### src/rtl/countdown_timer.sv
// Game countdown timer: BCD M:SS digits decremented at a strike-dependent rate,
// with pause, permanent halt and a sticky expiry flag for the game-loss logic.
module countdown_timer #(
    parameter int CLK_HZ     = 27000000,
    parameter int START_MIN  = 5,
    parameter int START_TENS = 0,
    parameter int START_ONES = 0
) (
    input  logic       clock,
    input  logic       reset,
    input  logic       start,
    input  logic       pause,
    input  logic       halt,
    input  logic [1:0] strikes,
    output logic [3:0] minutes,
    output logic [2:0] sec_tens,
    output logic [3:0] sec_ones,
    output logic       running,
    output logic       tick,
    output logic       explode_timer
);

    localparam int LIM0_RAW = CLK_HZ;
    localparam int LIM1_RAW = (CLK_HZ * 4) / 5;
    localparam int LIM2_RAW = (CLK_HZ * 2) / 3;
    localparam int LIM3_RAW = CLK_HZ / 2;
    localparam int LIM0     = (LIM0_RAW < 1) ? 1 : LIM0_RAW;
    localparam int LIM1     = (LIM1_RAW < 1) ? 1 : LIM1_RAW;
    localparam int LIM2     = (LIM2_RAW < 1) ? 1 : LIM2_RAW;
    localparam int LIM3     = (LIM3_RAW < 1) ? 1 : LIM3_RAW;
    localparam int PW       = (LIM0 > 2) ? $clog2(LIM0) : 1;

    localparam logic [PW-1:0] TOP0 = PW'(LIM0 - 1);
    localparam logic [PW-1:0] TOP1 = PW'(LIM1 - 1);
    localparam logic [PW-1:0] TOP2 = PW'(LIM2 - 1);
    localparam logic [PW-1:0] TOP3 = PW'(LIM3 - 1);

    localparam logic [3:0] ST_MIN  = 4'(START_MIN);
    localparam logic [2:0] ST_TENS = 3'(START_TENS);
    localparam logic [3:0] ST_ONES = 4'(START_ONES);
    localparam logic       ST_ZERO = (ST_MIN == 4'd0) && (ST_TENS == 3'd0) && (ST_ONES == 4'd0);

    typedef enum logic [2:0] {
        IDLE    = 3'd0,
        RUN     = 3'd1,
        PAUSED  = 3'd2,
        EXPIRED = 3'd3,
        HALTED  = 3'd4
    } state_t;

    state_t        state_r, state_s;
    logic [PW-1:0] presc_r, presc_s;
    logic [PW-1:0] top_s;
    logic [3:0]    min_r, min_s;
    logic [2:0]    tens_r, tens_s;
    logic [3:0]    ones_r, ones_s;
    logic          running_r;
    logic          tick_r, tick_s;
    logic          explode_r, explode_s;
    logic [10:0]   dec_s;

    // One-second BCD borrow chain on M:SS digits, packed as {min, tens, ones}.
    function automatic logic [10:0] bcd_dec(input logic [3:0] m, input logic [2:0] t,
                                            input logic [3:0] o);
        logic [3:0] m_n;
        logic [2:0] t_n;
        logic [3:0] o_n;
        if (o != 4'd0) begin
            o_n = o - 4'd1;
            t_n = t;
            m_n = m;
        end else if (t != 3'd0) begin
            o_n = 4'd9;
            t_n = t - 3'd1;
            m_n = m;
        end else begin
            o_n = 4'd9;
            t_n = 3'd5;
            m_n = m - 4'd1;
        end
        return {m_n, t_n, o_n};
    endfunction

    // Prescaler terminal value for the current strike count.
    always_comb begin
        top_s = TOP0;
        case (strikes)
            2'd0:    top_s = TOP0;
            2'd1:    top_s = TOP1;
            2'd2:    top_s = TOP2;
            2'd3:    top_s = TOP3;
            default: top_s = TOP0;
        endcase
    end

    // Next-state, prescaler and digit logic; halt beats pause beats decrement.
    always_comb begin
        state_s   = state_r;
        presc_s   = presc_r;
        min_s     = min_r;
        tens_s    = tens_r;
        ones_s    = ones_r;
        tick_s    = 1'b0;
        explode_s = explode_r;
        dec_s     = bcd_dec(min_r, tens_r, ones_r);
        case (state_r)
            IDLE: begin
                min_s  = ST_MIN;
                tens_s = ST_TENS;
                ones_s = ST_ONES;
                if (halt) begin
                    state_s = HALTED;
                end else if (start) begin
                    presc_s = {PW{1'b0}};
                    if (ST_ZERO) begin
                        state_s   = EXPIRED;
                        explode_s = 1'b1;
                    end else begin
                        state_s = RUN;
                    end
                end else begin
                    presc_s = presc_r;
                end
            end
            RUN: begin
                if (halt) begin
                    state_s = HALTED;
                end else if (pause) begin
                    state_s = PAUSED;
                end else if (presc_r >= top_s) begin
                    // >= also covers a strike change that lowers the limit below the count
                    presc_s = {PW{1'b0}};
                    tick_s  = 1'b1;
                    min_s   = dec_s[10:7];
                    tens_s  = dec_s[6:4];
                    ones_s  = dec_s[3:0];
                    if (dec_s == 11'd0) begin
                        state_s   = EXPIRED;
                        explode_s = 1'b1;
                    end else begin
                        state_s = RUN;
                    end
                end else begin
                    presc_s = presc_r + PW'(1);
                end
            end
            PAUSED: begin
                if (halt) begin
                    state_s = HALTED;
                end else if (!pause) begin
                    state_s = RUN;
                end else begin
                    state_s = PAUSED;
                end
            end
            EXPIRED: begin
                min_s     = 4'd0;
                tens_s    = 3'd0;
                ones_s    = 4'd0;
                explode_s = 1'b1;
            end
            HALTED: begin
                state_s = HALTED;
            end
            default: begin
                state_s = IDLE;
            end
        endcase
    end

    // State and output registers with asynchronous reset to the start values.
    always_ff @(posedge clock or negedge reset) begin
        if (!reset) begin
            state_r   <= IDLE;
            presc_r   <= {PW{1'b0}};
            min_r     <= ST_MIN;
            tens_r    <= ST_TENS;
            ones_r    <= ST_ONES;
            running_r <= 1'b0;
            tick_r    <= 1'b0;
            explode_r <= 1'b0;
        end else begin
            state_r   <= state_s;
            presc_r   <= presc_s;
            min_r     <= min_s;
            tens_r    <= tens_s;
            ones_r    <= ones_s;
            running_r <= (state_s == RUN);
            tick_r    <= tick_s;
            explode_r <= explode_s;
        end
    end

    assign minutes       = min_r;
    assign sec_tens      = tens_r;
    assign sec_ones      = ones_r;
    assign running       = running_r;
    assign tick          = tick_r;
    assign explode_timer = explode_r;

endmodule

### config.mk
export PLATFORM = asap7
export DESIGN_NAME = countdown_timer
export DESIGN_NICKNAME = d
export VERILOG_FILES = /design/src/rtl/countdown_timer.sv
export SDC_FILE = /design/constraint.sdc
export NUM_CORES = 1
export LEC_CHECK = 0
export BUFFER_PORTS_ARGS = -buffer_cell BUFx2_ASAP7_75t_R
export CORE_MARGIN = 0.75
export CORE_UTILIZATION = 40
export CORNER = TC
export CTS_CLUSTER_DIAMETER = 25
export DETAILED_ROUTE_END_ITERATION = 16
export PLACE_DENSITY = 0.57
export SYNTH_ARGS = -nofsm -noshare
export SYNTH_HDL_FRONTEND = slang
export SYNTH_SLANG_ARGS = --single-unit
export TNS_END_PERCENT = 10
### constraint.sdc
# times in ps, capacitances in fF
create_clock -name clock -period 580 [get_ports clock]
set_clock_uncertainty 15 [all_clocks]
set_input_delay 145 -clock clock [delete_from_list [all_inputs] [get_ports clock]]
set_output_delay 145 -clock clock [all_outputs]
set_load 1 [all_outputs]
### Word-level counts from Yosys, hierarchy flattened

Index checks and enable logic that the tools add are counted.

| word-level totals | value |
|---|---|
| register bits | 42 |
| input bits | 7 |

| cells by class | value |
|---|---|
| magnitude comparators | 1 |
| equal/unequal tests | 14 |
| multiplexer cells | 42 |
| reduce and logical (&&, ||, !) cells | 14 |
| $add $sub $neg | 4 |

Operators with widths:

| operator | number |
|---|---|
| 2-to-1 mux 25 bit | 5 |
| case mux 25 bit (4 select lines) | 1 |
| case mux 25 bit (2 select lines) | 1 |
| 2-to-1 mux 4 bit | 9 |
| 2-to-1 mux 3 bit | 11 |
| adder 25 x 1 -> 25 bit (second input constant) | 1 |
| greater-or-equal comparator 25 bit | 1 |
| case mux 3 bit (5 select lines) | 1 |
| inequality test 2 bit (second input constant) | 6 |
| case mux 4 bit (3 select lines) | 1 |
| logical NOT 11 bit | 1 |
| AND reduction 5 bit | 2 |
| 2-to-1 mux 1 bit | 8 |
| case mux 4 bit (2 select lines) | 1 |
| AND reduction 4 bit | 2 |
| subtractor 4 x 1 -> 4 bit (second input constant) | 2 |
| equality test 3 x 1 -> 1 bit (second input constant) | 2 |
| equality test 3 x 2 -> 1 bit (second input constant) | 2 |
| case mux 3 bit (2 select lines) | 1 |
| nonzero test 2 bit | 3 |
| nonzero test 3 bit | 2 |
| equality test 2 bit (second input constant) | 2 |
| 2-to-1 mux 2 bit | 2 |
| nonzero test 4 bit | 1 |
| 7 further kinds | 7 |

### Longest topological paths before layout

Gate-level depths: netlist of the first run.

| logic depth | value |
|---|---|
| depth in word-level cells | 10 |
| mapped depth | 11 |

### Least setup slack after synthesis of the first run

OpenSTA, ideal clock, no wires.

| path | value |
|---|---|
| kind | in2reg |
| start point | input strikes[1] |
| end point | register presc_r[16] |
| cell stages on the path | 11 |
| data arrival time | 443.6 ps |
| slack | 100.3 ps |
| data required time | 543.9 ps |
| buffers on the path | 4 |
| cells stage by stage | BUFx2 -> BUFx3 -> OA211x2 -> OAI21x1 -> AO221x1 -> NOR3x1 -> OR3x1 -> BUFx2 -> OAI21x1 -> BUFx2 -> AND3x1 |

| on the way | value |
|---|---|
| word-level cells in the longest chain between the ends | 7 |

RTL lines:

| item | line | source |
|---|---|---|
| start, declared | 14 | `input logic [1:0] strikes,` |
| equality test 2 bit (tied with other cells) | 87 | `case (strikes)` |
| case mux 25 bit (4 select lines) * | 87 |  |
| greater-or-equal comparator 25 bit * | 130 | `end else if (presc_r >= top_s) begin` |
| 2-to-1 mux 25 bit * | 130 |  |
| 2-to-1 mux 25 bit * | 128 | `end else if (pause) begin` |
| 2-to-1 mux 25 bit * | 126 | `if (halt) begin` |
| case mux 25 bit (2 select lines) * | 106 | `case (state_r)` |
| end signal, assigned | 175 | `presc_r <= {PW{1'b0}};` |
| end signal, assigned | 184 | `presc_r <= presc_s;` |
| end, declared | 52 | `logic [PW-1:0] presc_r, presc_s;` |

Every way passes the cells marked *; elsewhere a longest branch is shown, timed or not. The select of a mux whose other input is x is not followed.
A chain may end at the register's enable or synchronous reset.

### Worst setup path after layout of the first run

| path | value |
|---|---|
| start point | input strikes[0] |
| end point | register ones_r[3], in the netlist sec_ones[3] |

| on the way | value |
|---|---|
| word-level cells in the longest chain between the ends | 5 |

RTL lines:

| item | line | source |
|---|---|---|
| equality test 2 bit (tied with other cells) | 87 |  |
| case mux 25 bit (4 select lines) * | 87 |  |
| greater-or-equal comparator 25 bit * | 130 |  |
| inequality test 2 bit (no source line) * | -- |  |
| AND reduction 4 bit (no source line) * | -- |  |
| end signal, assigned | 187 | `ones_r <= ones_s;` |
| end, declared | 56 | `logic [3:0] ones_r, ones_s;` |

Marks and branches as above.

==> results.py, run 1 <==
metrics = {
    "status": {
        "status": "completed",
    },
    "timing": {
        "rsz0062_at_grt": "no",
        "finalHoldViolCount": 0,
        "post-route-period-util_pct": 78.4,
        "slew_viol_final": 0,
        "worst_pin_slew_ps": 193,
        "worst_slack_ps": 125,
        "period_needed_ps": 455,
        "setup_tns_ps": 0,
        "timing.hold.ws_ps": 49.7,
        "fmax_mhz": 2200,
        "relSlewSlack_pct": 39.7,
        "setup-violations-final": 0,
    },
    "setup_path": {
        "critPathKind": "in -> reg",
        "end_kind": "register",
        "critical_path.max_fanout": 14,
        "reg2reg_slack_ps": 148,
        "cp-start-kind": "input pin",
        "cp.required_ps": 604,
        "cp.arrival_ps": 479,
    },
    "power": {
        "power_density_mw_per_mm2": 5610,
        "leakagePower_nw": 34.5,
        "ir_drop_v": 0.00171,
    },
    "global_route": {
        "gr-usage-m4_pct": 1.73,
        "use_m3_pct": 15.2,
        "grt_max_degree": 43,
        "gr-max-usage-layer": "M2",
        "grt_remaining_overflow": 0,
        "grt_pass1_vias": 2770,
        "m2_usage_pct": 16.4,
        "grt_use_total_pct": 7.23,
        "grt_pass1_wl_um": 1300,
    },
    "cells_and_area": {
        "num-fill-cells": 571,
        "nets": 371,
        "register_area_sq_um": 15.9,
        "multi_input_area_sq_um": 22.8,
        "drive_above_1_share_pct": 27.9,
        "synthToLayoutAreaGrowth_pct": 11.8,
        "finalNonFillerCells": 439,
        "antennaDiodeCount": 0,
        "final_util_pct": 45.9,
    },
    "floorplanning": {
        "die_x_um": 11.7,
        "initial_core_util_pct": 41.1,
        "die_y_um": 11.7,
        "pin_count": 21,
        "fp-row-count": 37,
        "die_area_sq_um": 138,
        "core_sq_um": 102,
    },
    "placement": {
        "dp_slack_ps": 65.3,
        "place.gp.congestion": 0.525,
        "hpwlAfterDp_um": 550,
        "io_buffers": 20,
        "place_inst": 431,
    },
    "cts": {
        "clkTransAtPathRegs_ps": 38,
        "clock_latency_ps": 56,
        "htreeDepth": 2,
        "cts_resized": 0,
        "clk_path_buf_depth": 2,
        "cts.sinks": 42,
        "postCtsSetupBuffers": 0,
        "cts-root-buf": "BUFx2",
        "ctsHoldBuffers": 0,
        "cts_tree": "done",
        "numCtsBuffers": 5,
    },
    "routing": {
        "drc": 0,
        "via_per_inst": 6.79,
        "ant_nets": 0,
        "vias": 2979,
        "first_pass_iters": 4,
        "drt_iter0_drc": 65,
        "wl_per_cell_um": 1.75,
        "drt-total-wl_um": 770,
    },
    "synth": {
        "synth_xor_area_share_pct": 6.92,
        "ys_seq_elements": 42,
        "yosysUniqueCellTypes": 37,
        "synth_comb_area_leader": "simple AND/OR/NAND/NOR gates",
        "synth_compound_area_share_pct": 20.4,
        "synth_common_cells": "DFFASRHQNx1, INVx1, OR3x1",
        "ys_seq_area_share_pct": 38.0,
        "syn_area_sq_um": 41.9,
        "syn_avg_cell_area_sq_um": 0.134,
        "yosys.area_share.adder_pct": 0.626,
        "syn_inst": 312,
        "yosysTopAreaCell": "DFFASRHQNx1",
        "yosysMostFrequentCell": "DFFASRHQNx1",
        "synthArstFlopShare_pct": 100,
        "ys.flop_type": "DFFASRHQNx1",
        "yosysTopAreaCellShare_pct": 38.0,
        "synthTopCellsByArea": "DFFASRHQNx1, OR3x1, AND2x2, AO21x1, INVx1",
        "yosysWarnings": 1,
        "synth-simple-area-share_pct": 26.4,
    },
    "worst_hold_path": {
        "min_path_type": "reg -> reg",
    },
    "flow_run": {
        "maxCapViolCount": 0,
    },
}
==> state kept, by name, summed over array words and instances (netlist names) <==
| register | cells |
|---|---|
| minutes | 4 |
| sec_tens | 3 |
| presc_r | 25 |
| state_r | 3 |
| running | 1 |
| explode_timer | 1 |
| sec_ones | 4 |
| tick | 1 |
==> cells in the final DEF (no fill, tap or decap), types with 13 or more instances in the layout <==
| cell | count |
|---|---|
| DFFASRHQNx1 | 42 |
| TIEHIx1 | 42 |
| INVx1 | 38 |
| OR3x1 | 27 |
| BUFx2 | 26 |
| AND2x2 | 23 |
| AO21x1 | 22 |
| AND3x1 | 15 |
| AND4x1 | 13 |
| OAI21x1 | 13 |
==> area by class of cell <==
type | instances | area share, %
multi-input combinational | 212 | 48.6
sequential | 42 | 34.0
tap | 74 | 4.61
tie | 42 | 3.92
inverter | 39 | 3.67
timing repair buffer | 22 | 3.49
clock buffer | 8 | 1.74
==> per-layer routing <==
metal  wire length [um]  vias to the layer above
M1                    -                     1159
M2                  304                     1682
M3                  399                      122
M4                   50                       16
M5                   15                        0
M6                    0                        0
M7                    0                        -
==> path summary, 6_finish.rpt <==
| kind | from | end | depth (start not counted) |
|---|---|---|---|
| worst max-delay path | strikes[0] | sec_ones[3]$_DFFE_PN0P_ | 10 |
| worst min-delay path | explode_timer$_DFFE_PN0P_ | explode_timer$_DFFE_PN0P_ | 2 |
| worst max register to register | state_r[0]$_DFF_PN0_ | presc_r[23]$_DFFE_PN0P_ | 8 |
| worst min register to register | explode_timer$_DFFE_PN0P_ | explode_timer$_DFFE_PN0P_ | 2 |
| max in group asynchronous | reset | minutes[2]$_DFFE_PN1P_ | 1 |
| min in group asynchronous | reset | presc_r[17]$_DFFE_PN0P_ | 1 |
==> logic make-up after synthesis <==
kind of cell | Yosys count
buffers and inverters | 57
AND/OR/NAND/NOR | 119
AO/OA/AOI/OAI | 73
XOR/XNOR | 18
other | 1
adder cells (fa/ha/maj) | 2
flip-flops | 42
==> where the power goes <==
| part | switching, mW | leakage, nW | total [mW] | internal, mW |
|---|---|---|---|---|
| logic | 0.0350 | 27.1 | 0.0851 | 0.0501 |
| clock network | 0.0276 | 0.955 | 0.0510 | 0.0234 |
| registers | 0.0368 | 6.41 | 0.127 | 0.0899 |
| total | 0.0994 | 34.5 | 0.263 | 0.163 |
==> worst max-delay path: stages <==
cell,delay [ps]
BUFx2,34
INVx1,46
NAND2x1,37
OR3x1,23
AO221x1,34
NOR3x1,20
OR3x1,36
BUFx3,27
OAI21x1,34
AO221x1,39
==> stage by stage <==
stage / total power [mW] / cell area (sq um)
after floorplan: 0.208 / 43.7
after global placement: 0.213 / 46.0
after detailed placement: 0.214 / 46.0
after CTS: 0.265 / 46.8
after global routing: 0.275 / 46.8
final: 0.263 / 46.8
Note: power is estimated with default switching activity, not from simulation.
==> run 2, diff against run 1 <==
==> constraint.sdc (replaced) <==
# times in ps, capacitances in fF
create_clock -name clock -period 435 [get_ports clock]
set_clock_uncertainty 15 [all_clocks]
set_input_delay 108.75 -clock clock [delete_from_list [all_inputs] [get_ports clock]]
set_output_delay 108.75 -clock clock [all_outputs]
set_load 1 [all_outputs]
==> run 2 against run 1 <==
Effect of this change:
- cell count up 3.4%
- setup slack worse by 94 ps
- highest routed layer unchanged
- design area up 3.0%
- non-clock buffer count up 15
==> results.py, run 2 (same netlist as run 1, synthesis figures left out) <==
metrics = {
    "status": {
        "status": "completed",
    },
    "timing": {
        "rsz0062_at_grt": "no",
        "fmax_mhz": 2480,
        "timing.hold.ws_ps": 38.6,
        "period_needed_ps": 403,
        "worst_slack_ps": 31.5,
        "relSlewSlack_pct": 68.2,
        "slew_viol_final": 0,
        "worst_pin_slew_ps": 102,
        "post-route-period-util_pct": 92.8,
        "setup-violations-final": 0,
        "finalHoldViolCount": 0,
    },
    "cts": {
        "cts_resized": 0,
        "clk_path_buf_depth": 2,
        "htreeDepth": 2,
        "cts-root-buf": "BUFx2",
        "clock_latency_ps": 58,
        "cts.sinks": 42,
        "numCtsBuffers": 5,
        "postCtsSetupBuffers": 0,
        "clkTransAtPathRegs_ps": 43,
        "ctsHoldBuffers": 0,
        "cts_tree": "done",
    },
    "setup_path": {
        "cp.arrival_ps": 435,
        "critical_path.max_fanout": 7,
        "critPathKind": "reg -> reg",
        "cp-start-kind": "register",
        "cp.required_ps": 466,
        "end_kind": "register",
    },
    "flow_run": {
        "maxCapViolCount": 0,
    },
    "cells_and_area": {
        "multi_input_area_sq_um": 22.8,
        "synthToLayoutAreaGrowth_pct": 15.1,
        "finalNonFillerCells": 454,
        "largest_reg_flops": 25,
        "final_util_pct": 47.3,
        "antennaDiodeCount": 0,
        "largest-register": "presc_r",
        "register_area_sq_um": 15.9,
        "drive_above_1_share_pct": 30.8,
        "nets": 386,
        "final_area_sq_um": 48.3,
        "num-fill-cells": 546,
        "layout_common_cells": "DFFASRHQNx1, TIEHIx1, INVx1, OR3x1, BUFx2",
    },
    "floorplanning": {
        "die_x_um": 11.7,
        "die_area_sq_um": 138,
        "fp-row-count": 37,
        "pin_count": 21,
        "die_y_um": 11.7,
        "initial_core_util_pct": 41.1,
        "core_sq_um": 102,
    },
    "placement": {
        "place.gp.congestion": 0.529,
        "place_inst": 446,
        "hpwlAfterDp_um": 587,
        "place_area_sq_um": 47.5,
        "io_buffers": 20,
        "dp_slack_ps": -0.551,
    },
    "routing": {
        "first_pass_iters": 2,
        "drc": 0,
        "drt_iter0_drc": 67,
        "ant_nets": 0,
        "vias": 3096,
        "drt-total-wl_um": 792,
        "via_per_inst": 6.82,
        "wl_per_cell_um": 1.74,
    },
    "power": {
        "seqPwrFrac_pct": 46.2,
        "power.switching_mw": 0.138,
        "intPower_mw": 0.217,
        "power_density_mw_per_mm2": 7350,
        "switching_share_pct": 38.9,
        "p_clk_share_pct": 18.2,
        "ir_drop_v": 0.00169,
        "leakagePower_nw": 37.3,
        "combPwrFrac_pct": 35.6,
    },
    "global_route": {
        "grt_max_degree": 23,
        "grt_pass1_vias": 2721,
        "grt_pass1_wl_um": 1270,
        "grt_use_total_pct": 7.12,
        "grt_remaining_overflow": 0,
    },
    "worst_hold_path": {
        "min_path_type": "in -> async",
    },
}
-- run 2: layout make-up --
| cell class | instances | share of cell area (%) |
|---|---|---|
| Inverter | 39 | 3.56 |
| Clock inverter | 1 | 0.211 |
| Sequential cell | 42 | 33.0 |
| Tie cell | 42 | 3.81 |
| Timing Repair Buffer | 37 | 6.47 |
| Clock buffer | 7 | 1.33 |
| Tap cell | 74 | 4.47 |
| Multi-Input combinational cell | 212 | 47.2 |
-- run 2: path summary, 6_finish.rpt --
kind | cells after the start | endpoint | slack, ps | start
setup / recovery | 9 | sec_ones[3]$_DFFE_PN0P_ | 32 | presc_r[0]$_DFFE_PN0P_
hold / removal | 1 | presc_r[20]$_DFFE_PN0P_ | 39 | reset
setup reg to reg | 9 | sec_ones[3]$_DFFE_PN0P_ | 32 | presc_r[0]$_DFFE_PN0P_
hold reg to reg | 2 | explode_timer$_DFFE_PN0P_ | 50 | explode_timer$_DFFE_PN0P_
max in group asynchronous | 2 | sec_tens[0]$_DFFE_PN0P_ | 276 | reset
min in group clock | 2 | explode_timer$_DFFE_PN0P_ | 50 | explode_timer$_DFFE_PN0P_
-- run 2: through the flow --
step                power, mW  setup TNS, ps
floorplan               0.277              0
global placement        0.293        -0.0144
detailed placement      0.293          -1.05
CTS                     0.356              0
global route            0.369              0
finish                  0.355              0
-- run 2: layer usage --
layer	up-vias	wire (um)	track usage (%)
M5	0	15	1.64
M3	115	391	14.2
M2	1771	340	17.2
M4	20	44	1.75
M1	1190	-	-
M7	-	0	0
M6	0	0	0
-- run 2: worst max-delay path: stages, from the launching register on --
cell	delay, ps
DFFASRHQNx1	82
OR5x1	68
OA22x2	35
OA22x2	25
OA211x2	34
NOR3x1	17
BUFx3	20
OA31x2	36
AND3x1	30
AO221x1	27
-- run 2: power by group through the flow --
stage / logic (mW) / clock network (mW) / registers (mW)
after floorplan: 0.131 / 0 / 0.147
after global placement: 0.126 / 0 / 0.167
after detailed placement: 0.126 / 0 / 0.167
after CTS: 0.126 / 0.0659 / 0.164
after global routing: 0.133 / 0.0687 / 0.168
final: 0.126 / 0.0645 / 0.164
==> run 3, diff against run 2 <==
--- a/config.mk
+++ b/config.mk
@@ -11,7 +11,8 @@
 export CORNER = TC
 export CTS_CLUSTER_DIAMETER = 25
 export DETAILED_ROUTE_END_ITERATION = 16
-export PLACE_DENSITY = 0.57
+export PLACE_DENSITY = 0.59
+export SLEW_MARGIN = 10
 export SYNTH_ARGS = -nofsm -noshare
 export SYNTH_HDL_FRONTEND = slang
 export SYNTH_SLANG_ARGS = --single-unit
==> constraint.sdc (replaced) <==
# times in ps, capacitances in fF
create_clock -name clock -period 340 [get_ports clock]
set_clock_uncertainty 15 [all_clocks]
set_input_delay 85 -clock clock [delete_from_list [all_inputs] [get_ports clock]]
set_output_delay 85 -clock clock [all_outputs]
set_load 1 [all_outputs]
==> run 3 against run 2 <==
Effect of this change:
- the flow now finishes with violations (negative setup slack)
- combinational power is 84% higher
- routed wire length is 2.9% higher
- global-route usage is 0.35 points higher
- utilization is 4.1 points higher
- setup slack worse by 63 ps
- design area is 8.6% higher
- first-iteration DRC count is 58% higher
- cell count is 10% higher
- largest power group is now combinational cells
- sequential power is 16% higher
- critical path type unchanged
==> results.py, run 3 (same netlist as run 1, synthesis figures left out) <==
metrics = {
    "status": {
        "status": "complete, but fails checks",
        "violations": "negative setup slack",
    },
    "timing": {
        "post-route-period-util_pct": 109,
        "worst_pin_slew_ps": 104,
        "worst_slack_ps": -31.6,
        "rsz0062_at_grt": "yes",
        "finalHoldViolCount": 0,
        "setup-violations-final": 39,
        "period_needed_ps": 372,
        "fmax_mhz": 2690,
        "timing.hold.ws_ps": 17.4,
        "relSlewSlack_pct": 67.6,
        "slew_viol_final": 0,
    },
    "cells_and_area": {
        "nets": 433,
        "finalNonFillerCells": 501,
        "antennaDiodeCount": 0,
        "largest-register": "presc_r",
        "layout_commonest_cell": "BUFx3",
        "layout_common_cells": "BUFx3, DFFASRHQNx1, TIEHIx1, INVx1, OR3x1",
        "largest_reg_flops": 25,
        "final_util_pct": 51.4,
        "synthToLayoutAreaGrowth_pct": 25.1,
        "drive_above_1_share_pct": 38.4,
    },
    "global_route": {
        "grt_pass1_wl_um": 1330,
        "grt_use_total_pct": 7.47,
        "grt_remaining_overflow": 0,
        "grt_pass1_vias": 2991,
        "grt_max_degree": 23,
    },
    "routing": {
        "wl_per_cell_um": 1.63,
        "first_pass_iters": 3,
        "drt_iter0_drc": 106,
        "vias": 3231,
        "via_per_inst": 6.45,
        "drc": 0,
        "drt-total-wl_um": 815,
        "ant_nets": 0,
    },
    "floorplanning": {
        "die_x_um": 11.7,
        "initial_core_util_pct": 41.1,
        "pin_count": 21,
        "core_sq_um": 102,
        "fp-row-count": 37,
        "die_area_sq_um": 138,
        "die_y_um": 11.7,
    },
    "placement": {
        "io_buffers": 20,
        "hpwlAfterDp_um": 624,
        "place_inst": 488,
        "place.gp.congestion": 0.552,
    },
    "worst_hold_path": {
        "min_path_type": "in -> async",
    },
    "power": {
        "leakagePower_nw": 44.9,
        "power_density_mw_per_mm2": 9490,
        "ir_drop_v": 0.00339,
    },
    "flow_run": {
        "maxCapViolCount": 0,
    },
    "setup_path": {
        "r2r-start": "presc_r[4]$_DFFE_PN0P_",
        "critical_path.max_fanout": 6,
        "reg2reg_to": "minutes[3]$_DFFE_PN0P_",
        "cp.arrival_ps": 398,
        "end_kind": "register",
        "cp.required_ps": 366,
        "reg2reg_slack_ps": -32,
        "critPathKind": "reg -> reg",
        "worst-r2r-cell-count": 9,
        "cp-start-kind": "register",
    },
    "cts": {
        "htreeDepth": 2,
        "clkTransAtPathRegs_ps": 42,
        "cts_resized": 0,
        "cts-root-buf": "BUFx2",
        "clk_path_buf_depth": 2,
        "clock_latency_ps": 57,
        "cts_tree": "done",
        "numCtsBuffers": 5,
        "cts.sinks": 42,
    },
}
run 3: layout make-up:
type,count,area [sq um]
sequential,42,15.9
clock buffer,6,0.539
tap,74,2.16
fill,555,49.5
multi-input combinational,213,22.9
clock inverter,2,0.146
timing repair buffer,83,7.20
tie,42,1.84
inverter,39,1.75
run 3: power by group:
group / switching (mW) / internal [mW] / leakage (nW) / total [mW]
Combinational: 0.0999 / 0.132 / 37.8 / 0.232
Clock: 0.0489 / 0.0273 / 0.733 / 0.0762
Sequential: 0.0367 / 0.153 / 6.41 / 0.190
Total: 0.185 / 0.312 / 44.9 / 0.498
run 3: what timing repair did:
| item | in CTS | in global routing |
|---|---|---|
| setup buffers | 2 | 2 |
| hold buffers | 0 | 0 |
| pin swaps | 19 | 7 |
| gates cloned | 0 | 1 |
| endpoints found under the hold margin | 0 | 0 |
| setup endpoints to repair | 40 | 40 |
run 3: how the worst max path moves through the flow:
stage	from	end	slack, ps	cells past startpoint
finish	presc_r[4]$_DFFE_PN0P_	minutes[3]$_DFFE_PN0P_	-32	9
global route	presc_r[4]$_DFFE_PN0P_	sec_tens[0]$_DFFE_PN0P_	-40	9
CTS	presc_r[1]$_DFFE_PN0P_	minutes[3]$_DFFE_PN0P_	-31	9
detailed placement	strikes[1]	sec_ones[2]$_DFFE_PN0P_	-70	9
global placement	strikes[1]	presc_r[22]$_DFFE_PN0P_	-62	10
floorplan	pause	presc_r[23]$_DFFE_PN0P_	-56	9
run 3: layer usage:
metal / part of all wire (%) / routed length, um / up-vias / track usage (%)
M1: - / - / 1285 / -
M6: 0 / 0 / 0 / 0
M4: 6.5 / 53 / 18 / 1.90
M7: 0 / 0 / - / 0
M2: 41 / 331 / 1812 / 17.4
M5: 2.0 / 16 / 0 / 1.85
M3: 51 / 412 / 116 / 15.3
run 3: critical path, cell delays in order, from the launching register on:
cell         delay (ps)
DFFASRHQNx1          68
OR5x1                63
MAJx2                34
OA22x2               24
OA211x2              33
NOR3x1               17
OR3x1                26
BUFx3                27
AND4x1               31
AO21x1               17
run 3: stage by stage:
step           setup TNS, ps  area (sq um)  total power [mW]  worst slack, ps
6_report                -612          52.4             0.498            -31.6
5_1_grt                -1007          52.4             0.519            -40.1
4_1_cts                 -682          52.1             0.496            -31.4
3_5_place_dp           -2444          51.3             0.418            -69.6
3_3_place_gp           -2202          51.3             0.417            -61.6
2_1_floorplan          -1259          44.1             0.356            -56.1
